### config.mk
export PLATFORM = ihp-sg13g2
export DESIGN_NAME = axis_pkt_fifo
export DESIGN_NICKNAME = d
export VERILOG_FILES = /design/src/rtl/axis_pkg.sv /design/src/rtl/axis_fifo_mem.sv /design/src/rtl/axis_pkt_fifo.sv
export SDC_FILE = /design/constraint.sdc
export NUM_CORES = 1
export LEC_CHECK = 0
export ABC_AREA = 1
export BUFFER_PORTS_ARGS = -buffer_cell sg13g2_buf_2
export CAP_MARGIN = 15
export CORE_ASPECT_RATIO = 0.9
export CORE_UTILIZATION = 62
export DETAILED_ROUTE_END_ITERATION = 12
export PLACE_DENSITY = 0.88
export SYNTH_ARGS = -nofsm -noshare
export SYNTH_HDL_FRONTEND = slang
export SYNTH_HIERARCHICAL = 1
export SYNTH_SLANG_ARGS = --single-unit
### constraint.sdc
create_clock -name clk -period 2 [get_ports clk]
set_input_delay 0.1 -clock clk [delete_from_list [all_inputs] [get_ports clk]]
set_output_delay 0.1 -clock clk [all_outputs]
set_load 0.05 [all_outputs]
### src/rtl/axis_pkg.sv
// Shared constants, FSM encoding and packed-beat width helper
// for the AXI-Stream packet FIFO.
package axis_pkg;

  localparam int DEF_DATA_W = 64;
  localparam int DEF_ID_W   = 8;
  localparam int DEF_DEST_W = 8;
  localparam int DEF_USER_W = 1;
  localparam int DEF_DEPTH  = 16;

  typedef enum logic [1:0] {
    ST_IDLE,
    ST_FILL,
    ST_DROP
  } fsm_t;

  function automatic int beat_w(
    input int data_w,
    input int id_w,
    input int dest_w,
    input int user_w
  );
    return data_w + data_w / 8 + 1 + id_w + dest_w + user_w;
  endfunction

endpackage

### src/rtl/axis_fifo_mem.sv
// Beat storage: one write port, combinational read, no reset.
// Contents survive reset; only the pointers are cleared.
module axis_fifo_mem #(
  parameter int DEPTH = 16,
  parameter int WIDTH = 8
) (
  input  logic                     clk,
  input  logic                     we,
  input  logic [$clog2(DEPTH)-1:0] waddr,
  input  logic [WIDTH-1:0]         wdata,
  input  logic [$clog2(DEPTH)-1:0] raddr,
  output logic [WIDTH-1:0]         rdata
);

  logic [WIDTH-1:0] mem [DEPTH];

  always_ff @(posedge clk) begin
    if (we) mem[waddr] <= wdata;
  end

  assign rdata = mem[raddr];

endmodule

### src/rtl/axis_pkt_fifo.sv
// AXI-Stream FIFO: plain beat FIFO or store-and-forward with
// oversize-packet drop, selected by PKT_MODE.
module axis_pkt_fifo
  import axis_pkg::*;
#(
  parameter int DATA_W   = DEF_DATA_W,
  parameter int ID_W     = DEF_ID_W,
  parameter int DEST_W   = DEF_DEST_W,
  parameter int USER_W   = DEF_USER_W,
  parameter int DEPTH    = DEF_DEPTH,
  parameter int PKT_MODE = 0
) (
  input  logic                     clk,
  input  logic                     rst,
  input  logic                     s_axis_tvalid,
  output logic                     s_axis_tready,
  input  logic [DATA_W-1:0]        s_axis_tdata,
  input  logic [DATA_W/8-1:0]      s_axis_tkeep,
  input  logic                     s_axis_tlast,
  input  logic [ID_W-1:0]          s_axis_tid,
  input  logic [DEST_W-1:0]        s_axis_tdest,
  input  logic [USER_W-1:0]        s_axis_tuser,
  output logic                     m_axis_tvalid,
  input  logic                     m_axis_tready,
  output logic [DATA_W-1:0]        m_axis_tdata,
  output logic [DATA_W/8-1:0]      m_axis_tkeep,
  output logic                     m_axis_tlast,
  output logic [ID_W-1:0]          m_axis_tid,
  output logic [DEST_W-1:0]        m_axis_tdest,
  output logic [USER_W-1:0]        m_axis_tuser,
  output logic [$clog2(DEPTH):0]   count,
  output logic                     pkt_drop
);

  localparam int AW = $clog2(DEPTH);
  localparam int PW = AW + 1;
  localparam int BW = beat_w(DATA_W, ID_W, DEST_W, USER_W);
  localparam bit PM = (PKT_MODE != 0);

  logic [PW-1:0] wr, wr_c, rd, inflight, pkts;
  logic [BW-1:0] wdata, rdata;
  logic          full, s_fire, m_fire, we;
  logic          drop_now, commit, pop_last;
  fsm_t          state, state_nxt;

  // wr runs ahead of wr_c by the in-flight packet in packet mode
  assign inflight = wr - wr_c;
  assign full     = (wr[AW] != rd[AW]) && (wr[AW-1:0] == rd[AW-1:0]);
  assign drop_now = PM && (state == ST_FILL) && (inflight == PW'(DEPTH));

  assign s_axis_tready = !rst && (!full || (PM && state == ST_DROP));
  assign m_axis_tvalid = !rst && (PM ? (pkts != '0) : (count != '0));
  assign count         = wr_c - rd;
  assign pkt_drop      = !rst && drop_now;

  assign s_fire   = s_axis_tvalid && s_axis_tready;
  assign m_fire   = m_axis_tvalid && m_axis_tready;
  assign we       = s_fire && !(PM && state == ST_DROP);
  assign commit   = we && (!PM || s_axis_tlast);
  assign pop_last = m_fire && m_axis_tlast;

  assign wdata = {s_axis_tdata, s_axis_tkeep, s_axis_tlast,
                  s_axis_tid, s_axis_tdest, s_axis_tuser};
  assign {m_axis_tdata, m_axis_tkeep, m_axis_tlast,
          m_axis_tid, m_axis_tdest, m_axis_tuser} = rdata;

  axis_fifo_mem #(
    .DEPTH (DEPTH),
    .WIDTH (BW)
  ) u_mem (
    .clk   (clk),
    .we    (we),
    .waddr (wr[AW-1:0]),
    .wdata (wdata),
    .raddr (rd[AW-1:0]),
    .rdata (rdata)
  );

  always_ff @(posedge clk) begin
    if (rst) begin
      wr    <= '0;
      wr_c  <= '0;
      rd    <= '0;
      pkts  <= '0;
      state <= ST_IDLE;
    end else begin
      state <= state_nxt;
      if (m_fire) rd <= rd + PW'(1);
      if (drop_now) wr <= wr_c;
      else if (we) wr <= wr + PW'(1);
      if (commit) wr_c <= wr + PW'(1);
      if (PM) begin
        if (commit && !pop_last) pkts <= pkts + PW'(1);
        else if (!commit && pop_last) pkts <= pkts - PW'(1);
      end
    end
  end

  always_comb begin
    state_nxt = state;
    unique case (state)
      ST_IDLE: if (we && !s_axis_tlast) state_nxt = ST_FILL;
      ST_FILL: begin
        if (drop_now) state_nxt = ST_DROP;
        else if (we && s_axis_tlast) state_nxt = ST_IDLE;
      end
      ST_DROP: if (s_fire && s_axis_tlast) state_nxt = ST_IDLE;
      default: state_nxt = ST_IDLE;
    endcase
    if (!PM) state_nxt = ST_IDLE;
  end

endmodule

# == Word level (Yosys, flattened, before mapping) ==
# Memory sizes are Yosys's and may differ from the RTL's. A register that Yosys moved wholly into a read port is not among the register bits.
# Index checks and enable logic that the tools add are counted.
# classes
add_sub_neg,3
eq_ne,2
mux,4
n_reduce_logical,8
# ops
cell,n
adder 5 x 1 -> 5 bit (second input constant),2
two-way mux 4 bit,2
logical AND 1 bit,5
nonzero test 5 bit,1
subtractor 5 bit,1
equality test 4 bit,1
logical NOT 1 bit,2
two-way mux 1 bit,2
inequality test 1 bit,1
# word_totals
register_bits,10
ramBits,1440
input_bits,94
out_inout_bits,98
wordCells,20
n_memories,1
# mem_list
name,depth,width,rd,rd_clocked_by_memory_dff,wr,line_no,source
u_mem.mem,16,90,1,1,1,axis_fifo_mem.sv:15,logic [WIDTH-1:0] mem [DEPTH];

# == Longest topological paths before layout ==
# Gate-level depths: netlist of run 1.
# logic_depth
word_depth,7
ltp_mapped,16
ltp_nobuf,13

# == Modules after synthesis ==
# The synthesis of run 1 kept the hierarchy.
# by_module_without_submodules
mod,instances,cells_each,area_each_um2,seq_area_each_um2
axis_fifo_mem,1,8504,135394.2,70543.9
axis_pkt_fifo,1,107,1351.7,489.9

# == Least setup slack after synthesis of run 1 ==
# Ideal clock, no wire load.
# synth_timing
path_type,register to register
from,register rd[0]
to,memory u_mem/mem[10][24] (netlist bit)
t_arrival_ns,2.094
required_time_ns,1.872
path_slack_ns,-0.223
path_stages_with_launch,13
synth_period_minus_slack_ns,2.223
path_cell_list,dfrbpq_1 > xor2_1 > nor3_2 > a21oi_1 > nand2_2 > inv_1 > inv_2 > nor3_2 > nand2_2 > buf_4 > buf_16 > buf_16 > o21ai_1
# synth_between
elab_chain_len,7
# synth_rtl
element,line_no,source
"start, declared",axis_pkt_fifo.sv:40,"logic [PW-1:0] wr, wr_c, rd, inflight, pkts;"
"start signal, assigned",axis_pkt_fifo.sv:88,if (m_fire) rd <= rd + PW'(1);
equality test 4 bit,axis_pkt_fifo.sv:48,assign full = (wr[AW] != rd[AW]) && (wr[AW-1:0] == rd[AW-1:0]);
logical AND 1 bit,axis_pkt_fifo.sv:48,
logical NOT 1 bit,axis_pkt_fifo.sv:51,assign s_axis_tready = !rst && (!full || (PM && state == ST_DROP));
logical AND 1 bit,axis_pkt_fifo.sv:51,
via s_axis_tready,axis_pkt_fifo.sv:16,"output logic s_axis_tready,"
logical AND 1 bit,axis_pkt_fifo.sv:56,assign s_fire = s_axis_tvalid && s_axis_tready;
via commit,axis_pkt_fifo.sv:43,"logic drop_now, commit, pop_last;"
two-way mux 1 bit,axis_fifo_mem.sv:18,if (we) mem[waddr] <= wdata;
two-way mux 1 bit (implied by the code),axis_fifo_mem.sv:18,
"end, declared",axis_fifo_mem.sv:15,
# The timed path passes the listed nets, and every way through them passes these cells.

# == Final worst setup path of run 1 ==
# layout_timing
from,register rd[1]
to,memory u_mem/mem[3][23] (netlist bit)
# layout_between
elab_chain_len,7
# layout_rtl
element,line_no
equality test 4 bit,axis_pkt_fifo.sv:48
logical AND 1 bit,axis_pkt_fifo.sv:48
logical NOT 1 bit,axis_pkt_fifo.sv:51
logical AND 1 bit,axis_pkt_fifo.sv:51
logical AND 1 bit,axis_pkt_fifo.sv:56
via commit,axis_pkt_fifo.sv:43
two-way mux 1 bit,axis_fifo_mem.sv:18
two-way mux 1 bit (implied by the code),axis_fifo_mem.sv:18
# The timed path passes the listed nets, and every way through them passes these cells.

==> flow_summary.ini, run 1 <==
[timing]
clock-skew-final_ns = 0.0112
setup_viol = 0
max_slew_margin = 0.868
whs_ns = 0.215
drv_fanout = 1
maxSlewViolCount = 0
worst_slew_pin_slew_ns = 0.330
hold_viol = 0
timing.final.crit_share = 0.992
fmax_mhz = 504
rsz0062_at_grt = yes
finalCriticalPeriod_ns = 1.98

[pwr]
pwr_density_cell_mw_per_mm2 = 469
p_comb_frac = 0.102
sequentialPowerShare = 0.548
p_leak_nw = 4870
p_int_mw = 61.7
p_switching_mw = 14.3
swShare = 0.189
clockPowerShare = 0.350
peakVddDrop_v = 0.0200

[route]
drt_iter0_drc = 6123
routed-wl-metal4_um = 32600
dr_wl_metal3_um = 127000
firstDrtPassIters = 5
wl_metal2_um = 155000
viasPerCell = 6.20
num_vias = 68700
wirelength_um = 315000
routedWlPerCell_um = 28.5
ant_nets = 0
drcViolationCount = 0

[global_routing]
grt-busiest-layer = Metal2
grt_usage = 0.150
antenna_found_initial = 0
grt_pass1_vias = 65100
grt_start_max_net_pins = 17
use_metal4 = 0.0132
grt_remaining_overflow = 0
grt_pass1_wl_um = 465000
gr-usage-metal2 = 0.380
metal3_usage = 0.222

[worst_setup_path]
cp.required_ns = 2.28
worstSetupStartpointType = flip-flop
rr_endpoint = u_mem/mem[3][23]
worstSetupEndpoint = u_mem/mem[3][23]
ff2ff_path_depth = 14
critPathArrivalTime_ns = 2.26
crit_fanout = 8
end_kind = flip-flop
critPathKind = reg -> reg
r2r_slack_ns = 0.02
critical_path.startpoint = rd[1]
r2r-start = rd[1]

[min_path]
hold_path.class = in -> reg

[floorplanning]
tap_cells = 0
core_area_sq_mm = 0.219
fp.dieW_um = 530
dieArea_sq_mm = 0.255
die_height_um = 481
boundaryPins = 192
initial_utilization = 0.625
row_count = 117

[clock_network]
clkTransAtPathRegs_ns = 0.03
cts_buffer_depth = 4
cts_root_buf = buf_16
cts.sinks = 1450
clkLatencyLatePin_ns = 0.44
cts_buffers = 231
cts_tree = built
htree_levels = 5

[final_layout]
stdcell_area_sq_mm = 0.162
syn_to_final_growth_pct = 18.6
drive_gt1_frac = 0.103
n_antenna_cell = 0
fin_nets = 11200
finalNonFillerCells = 11100

[synth]
synth.top_cell.area_share = 0.519
synth_seq_area_share = 0.519
synthTopCellsByArea = dfrbpq_1, nand2_1, o21ai_1
yosysWarnings = 4
syn_area_sq_mm = 0.137
synth_cells = 8611
synth.avg_cell_area_sq_um = 15.9
yosysTopAreaCell = dfrbpq_1
ys_ff_latch = 1450
synth.distinct_cells = 30

[placed_design]
hpwlAfterDp_um = 216000
place_area_sq_mm = 0.145
dp_cells = 10700
port_buffers = 190
place.gp.congestion = 0.486

[flow_run]
cap_viol_max_count = 0

[outcome]
status = finished with violations
violations = max-fanout violations
stage by stage:
| step | setup TNS [ns] | power [mW] | util | setup slack, ns |
|---|---|---|---|---|
| after global placement | 0 | 47.8 | 0.665 | 0.0979 |
| after detailed placement | -1.07 | 48.1 | 0.665 | -0.177 |
| after CTS | -0.0372 | 75.0 | 0.730 | -0.0130 |
| after global routing | -4.66 | 77.7 | 0.741 | -0.129 |
| final | 0 | 76.0 | 0.741 | 0.0152 |
| after floorplan | 0 | 46.3 | - | 0.00500 |
critical path: stages (launching register included):
cell      delay (ns)
dfrbpq_2        0.25
nor2_2          0.06
inv_1           0.05
nand2_1         0.14
nor3_2          0.17
a21oi_2         0.13
nand2_2         0.06
inv_2           0.05
and3_1          0.12
nand2_1         0.07
buf_4           0.15
buf_4           0.14
buf_1           0.19
nand2_1         0.13
o21ai_1         0.10
power by group through the flow:
stage	Clock (mW)	Sequential, mW	Combinational [mW]
global route	27.6	41.7	8.36
detailed placement	0	41.9	6.20
CTS	26.5	41.6	6.92
finish	26.6	41.7	7.73
global placement	0	41.8	5.99
floorplan	0	41.7	4.61
cell usage after synthesis:
master       n
nand2b_2     1
nand2_1   2575
and2_1       1
inv_1      452
nand2_2     12
nor3_1       9
nand2b_1   440
buf_4      188
buf_1      105
nor2_2       5
xor2_1       4
a21oi_1    288
and3_1       2
dfrbpq_1  1450
tielo        1
nand3_1    927
nor3_2       3
inv_2        8
o21ai_1   1294
inv_4        1
buf_2       95
tiehi        2
nor2_1     351
xnor2_1      6
buf_16      67
nand4_1      3
nor2b_2      2
nor2b_1      5
buf_8      292
nand3b_1    22
sequential cells by signal (all words and copies together) (netlist names):
signal     count
rd             5
u_mem/mem   1440
wr             5
per-layer routing:
metal   vias up  share of wire
Metal3     4406           0.40
Metal2    31800           0.49
Metal1    32400              -
Metal5        -         0.0016
Metal4       73           0.10
layout by cell type, fill, tap and decap left out, types with 4 or more instances in the layout:
master,synthesis,layout
buf_16,67,246
buf_4,188,242
dfrbpq_2,0,4
nand3b_1,22,22
buf_2,95,314
buf_1,105,660
nand2b_1,440,439
xnor2_1,6,6
dfrbpq_1,1450,1446
nand2_1,2575,2491
nor2b_1,5,5
nand2_2,12,96
xor2_1,4,4
nor3_2,3,4
nand3_1,927,927
nor3_1,9,8
nor2_2,5,6
inv_1,452,450
dlygate4sd3_1,0,94
inv_2,8,7
o21ai_1,1294,1294
nor2_1,351,350
buf_8,292,209
a21oi_1,288,285
tiehi,2,1450
what timing repair did:
item / in CTS / in global routing
cloned: 0 / 0
setup buffers: 2 / 9
gates resized for setup: 478 / 415
setup endpoints to repair: 105 / 886
pin swaps: 10 / 74
hold endpoints to repair: 578 / 0
hold buffers: 94 / 0
worst min path at each step:
| stage | start | end | cells past startpoint | slack, ns |
|---|---|---|---|---|
| detailed placement | s_axis_tdest[1] | u_mem/mem[5][2] | 3 | 0.28 |
| finish | s_axis_tdata[55] | u_mem/mem[9][81] | 4 | 0.22 |
| global route | s_axis_tdata[55] | u_mem/mem[9][81] | 4 | 0.11 |
| CTS | s_axis_tdata[26] | u_mem/mem[9][52] | 4 | 0.06 |
| floorplan | rst | wr[4] | 1 | 0.15 |
| global placement | s_axis_tdata[10] | u_mem/mem[5][36] | 3 | 0.27 |
cell type report:
type	instances	area, sq um
Clock buffer	242	11000
Fill cell	8513	56500
Multi-Input combinational cell	5950	49200
Tie cell	1451	10500
Timing Repair Buffer	1523	17800
Inverter	461	2550
Sequential cell	1450	71000
kinds of logic after synthesis:
group / Yosys count / synth area share
compound gates: 1582 / 0.105
xor+xnor: 10 / 0.00106
buf+inv: 1208 / 0.123
flops: 1450 / 0.519
other cells: 3 / 0.000159
simple gates: 4358 / 0.251
Power figures use the tool's default switching activity.
==> inputs of run 2 (changes only) <==
==> constraint.sdc (replaced) <==
create_clock -name clk -period 2 [get_ports clk]
set_input_delay 0.4 -clock clk [delete_from_list [all_inputs] [get_ports clk]]
set_output_delay 0.4 -clock clk [all_outputs]
set_load 0.05 [all_outputs]
==> flow_summary.ini, run 2 (synthesis gave the netlist of run 1 again) <==
[outcome]
status = finished with violations
violations = max-fanout violations, negative setup slack

[final_layout]
final-seq-area_sq_mm = 0.0710
top_regs = u_mem/mem (1440), rd (5), wr (5)
final_common_cell = nand2_1
final_cell_mix = nand2_1, tiehi, dfrbpq_1
top_register = u_mem/mem
multi_input_area_sq_mm = 0.0501
nFillCells = 7147
largest_reg_flops = 1440
syn_to_final_growth_pct = 23.7
finalNonFillerCells = 11100
fin_nets = 11200
drive_gt1_frac = 0.146

[floorplanning]
tap_cells = 0
die_height_um = 481
fp.dieW_um = 530
core_area_sq_mm = 0.219
dieArea_sq_mm = 0.255
boundaryPins = 192
initial_utilization = 0.625
row_count = 117

[route]
wirelength_um = 394000
drt_iter0_drc = 9281
firstDrtPassIters = 5
viasPerCell = 6.93
drcViolationCount = 0
routedWlPerCell_um = 35.4
ant_nets = 0
num_vias = 77000

[placed_design]
dp_cells = 10800
port_buffers = 190
hpwlAfterDp_um = 219000
place.gp.congestion = 0.479

[clock_network]
htree_levels = 5
cts_buffer_depth = 4
cts.sinks = 1450
clkTransAtPathRegs_ns = 0.03
clkLatencyLatePin_ns = 0.45
cts_tree = built
cts_root_buf = buf_16
cts_buffers = 231

[timing]
clock-skew-final_ns = 0.0159
whs_ns = 0.137
setup_viol = 263
fmax_mhz = 453
worst_slew_pin_slew_ns = 0.407
rsz0062_at_grt = yes
maxSlewViolCount = 0
hold_viol = 0
finalWorstSetupSlack_ns = -0.207
drv_fanout = 2
finalCriticalPeriod_ns = 2.21
timing.final.crit_share = 1.10
max_slew_margin = 0.838

[global_routing]
grt_start_max_net_pins = 17
grt_remaining_overflow = 0
antenna_found_initial = 0
grt_usage = 0.169
grt_pass1_wl_um = 516000
grt_pass1_vias = 68700

[pwr]
p_int_mw = 62.3
p_comb_frac = 0.117
pwr_density_cell_mw_per_mm2 = 461
peakVddDrop_v = 0.0199
clockPowerShare = 0.348
swShare = 0.201
p_switching_mw = 15.7
sequentialPowerShare = 0.535
p_leak_nw = 4790

[worst_setup_path]
critPathKind = reg -> reg
cp_cell_sequence = buf_1 -> xnor2_1 -> buf_1 -> nand2_2 -> nor3_2 -> a21oi_2 -> nand2_2 -> inv_1 -> nand3_1 -> buf_4 -> nand2b_1 -> buf_8 -> buf_8 -> buf_1 -> nand2_1 -> o21ai_1
end_kind = flip-flop
worstSetupStartpointType = flip-flop
crit_fanout = 7
cp.required_ns = 2.28
critPathArrivalTime_ns = 2.49
critPathSlowestCell = dfrbpq_2
critical_path.max_stage_delay_ns = 0.22
crit_path_frequent_cell = buf_1

[min_path]
hold_path.class = in -> reg

[flow_run]
cap_viol_max_count = 0
-- run 2: changes by cell type in the layout (fill, tap and decap cells not counted), moves of 2 or more --
cell	before	now
nand2_2	96	281
inv_16	0	2
dlygate4sd3_1	94	0
nor2_2	6	48
a21oi_1	285	269
buf_4	242	177
buf_1	660	551
nand2_1	2491	2306
buf_16	246	366
buf_8	209	363
nor2_1	350	308
buf_2	314	341
a21oi_2	3	19
-- run 2: cell type report --
cell class                 count  share of cell area
timing repair buffer        1556               0.141
antenna                        1           0.0000322
sequential                  1450               0.420
tie                         1451              0.0623
inverter                     461              0.0154
multi-input combinational   5950               0.296
clock buffer                 242              0.0649
-- run 2: worst paths after layout --
kind	start	endpoint	slack, ns	depth (start not counted)
setup / recovery	rd[2]	u_mem/mem[1][86]	-0.21	16
hold reg to reg	u_mem/mem[4][14]	u_mem/mem[4][14]	0.29	2
hold / removal	s_axis_tdata[27]	u_mem/mem[5][53]	0.14	3
setup reg to reg	rd[2]	u_mem/mem[1][86]	-0.21	16
-- run 2: critical path: cells and delay by family (launching register included) --
| kind | cells | cell delay, ns |
|---|---|---|
| buffers and inverters | 7 | 0.83 |
| AND/OR/NAND/NOR | 6 | 0.63 |
| flip-flops | 1 | 0.22 |
| XOR/XNOR | 1 | 0.14 |
| AO/OA/AOI/OAI | 2 | 0.22 |
-- run 2: power by group through the flow --
stage	Sequential (mW)	Clock [mW]	Combinational, mW
2_1_floorplan	41.7	0	4.61
3_3_place_gp	41.8	0	6.11
3_5_place_dp	41.9	0	6.33
4_1_cts	41.6	26.4	7.89
5_1_grt	41.8	27.9	9.58
6_report	41.8	27.1	9.09
-- run 2: through the flow --
| stage | instance area (sq um) | setup WS [ns] | TNS, ns | utilization | total power [mW] |
|---|---|---|---|---|---|
| 2_1_floorplan | 147000 | 0.00500 | 0 | - | 46.3 |
| 3_3_place_gp | 147000 | -0.0191 | -0.103 | 0.675 | 48.0 |
| 3_5_place_dp | 148000 | -0.133 | -6.18 | 0.675 | 48.2 |
| 4_1_cts | 165000 | -0.208 | -12.35 | 0.755 | 76.0 |
| 5_1_grt | 169000 | -0.397 | -111.26 | 0.774 | 79.3 |
| 6_report | 169000 | -0.207 | -14.63 | 0.774 | 78.0 |
-- run 2: what timing repair did --
item / CTS / global route
gates resized for setup: 990 / 506
setup endpoints to repair: 365 / 966
hold buffers: 0 / 0
pin swaps: 231 / 306
gates cloned: 0 / 0
setup buffers: 39 / 71
-- run 2: layer usage --
metal,routed length (um),track usage
Metal5,2380,0.000332
Metal4,71400,0.0319
Metal3,146000,0.238
Metal2,174000,0.425
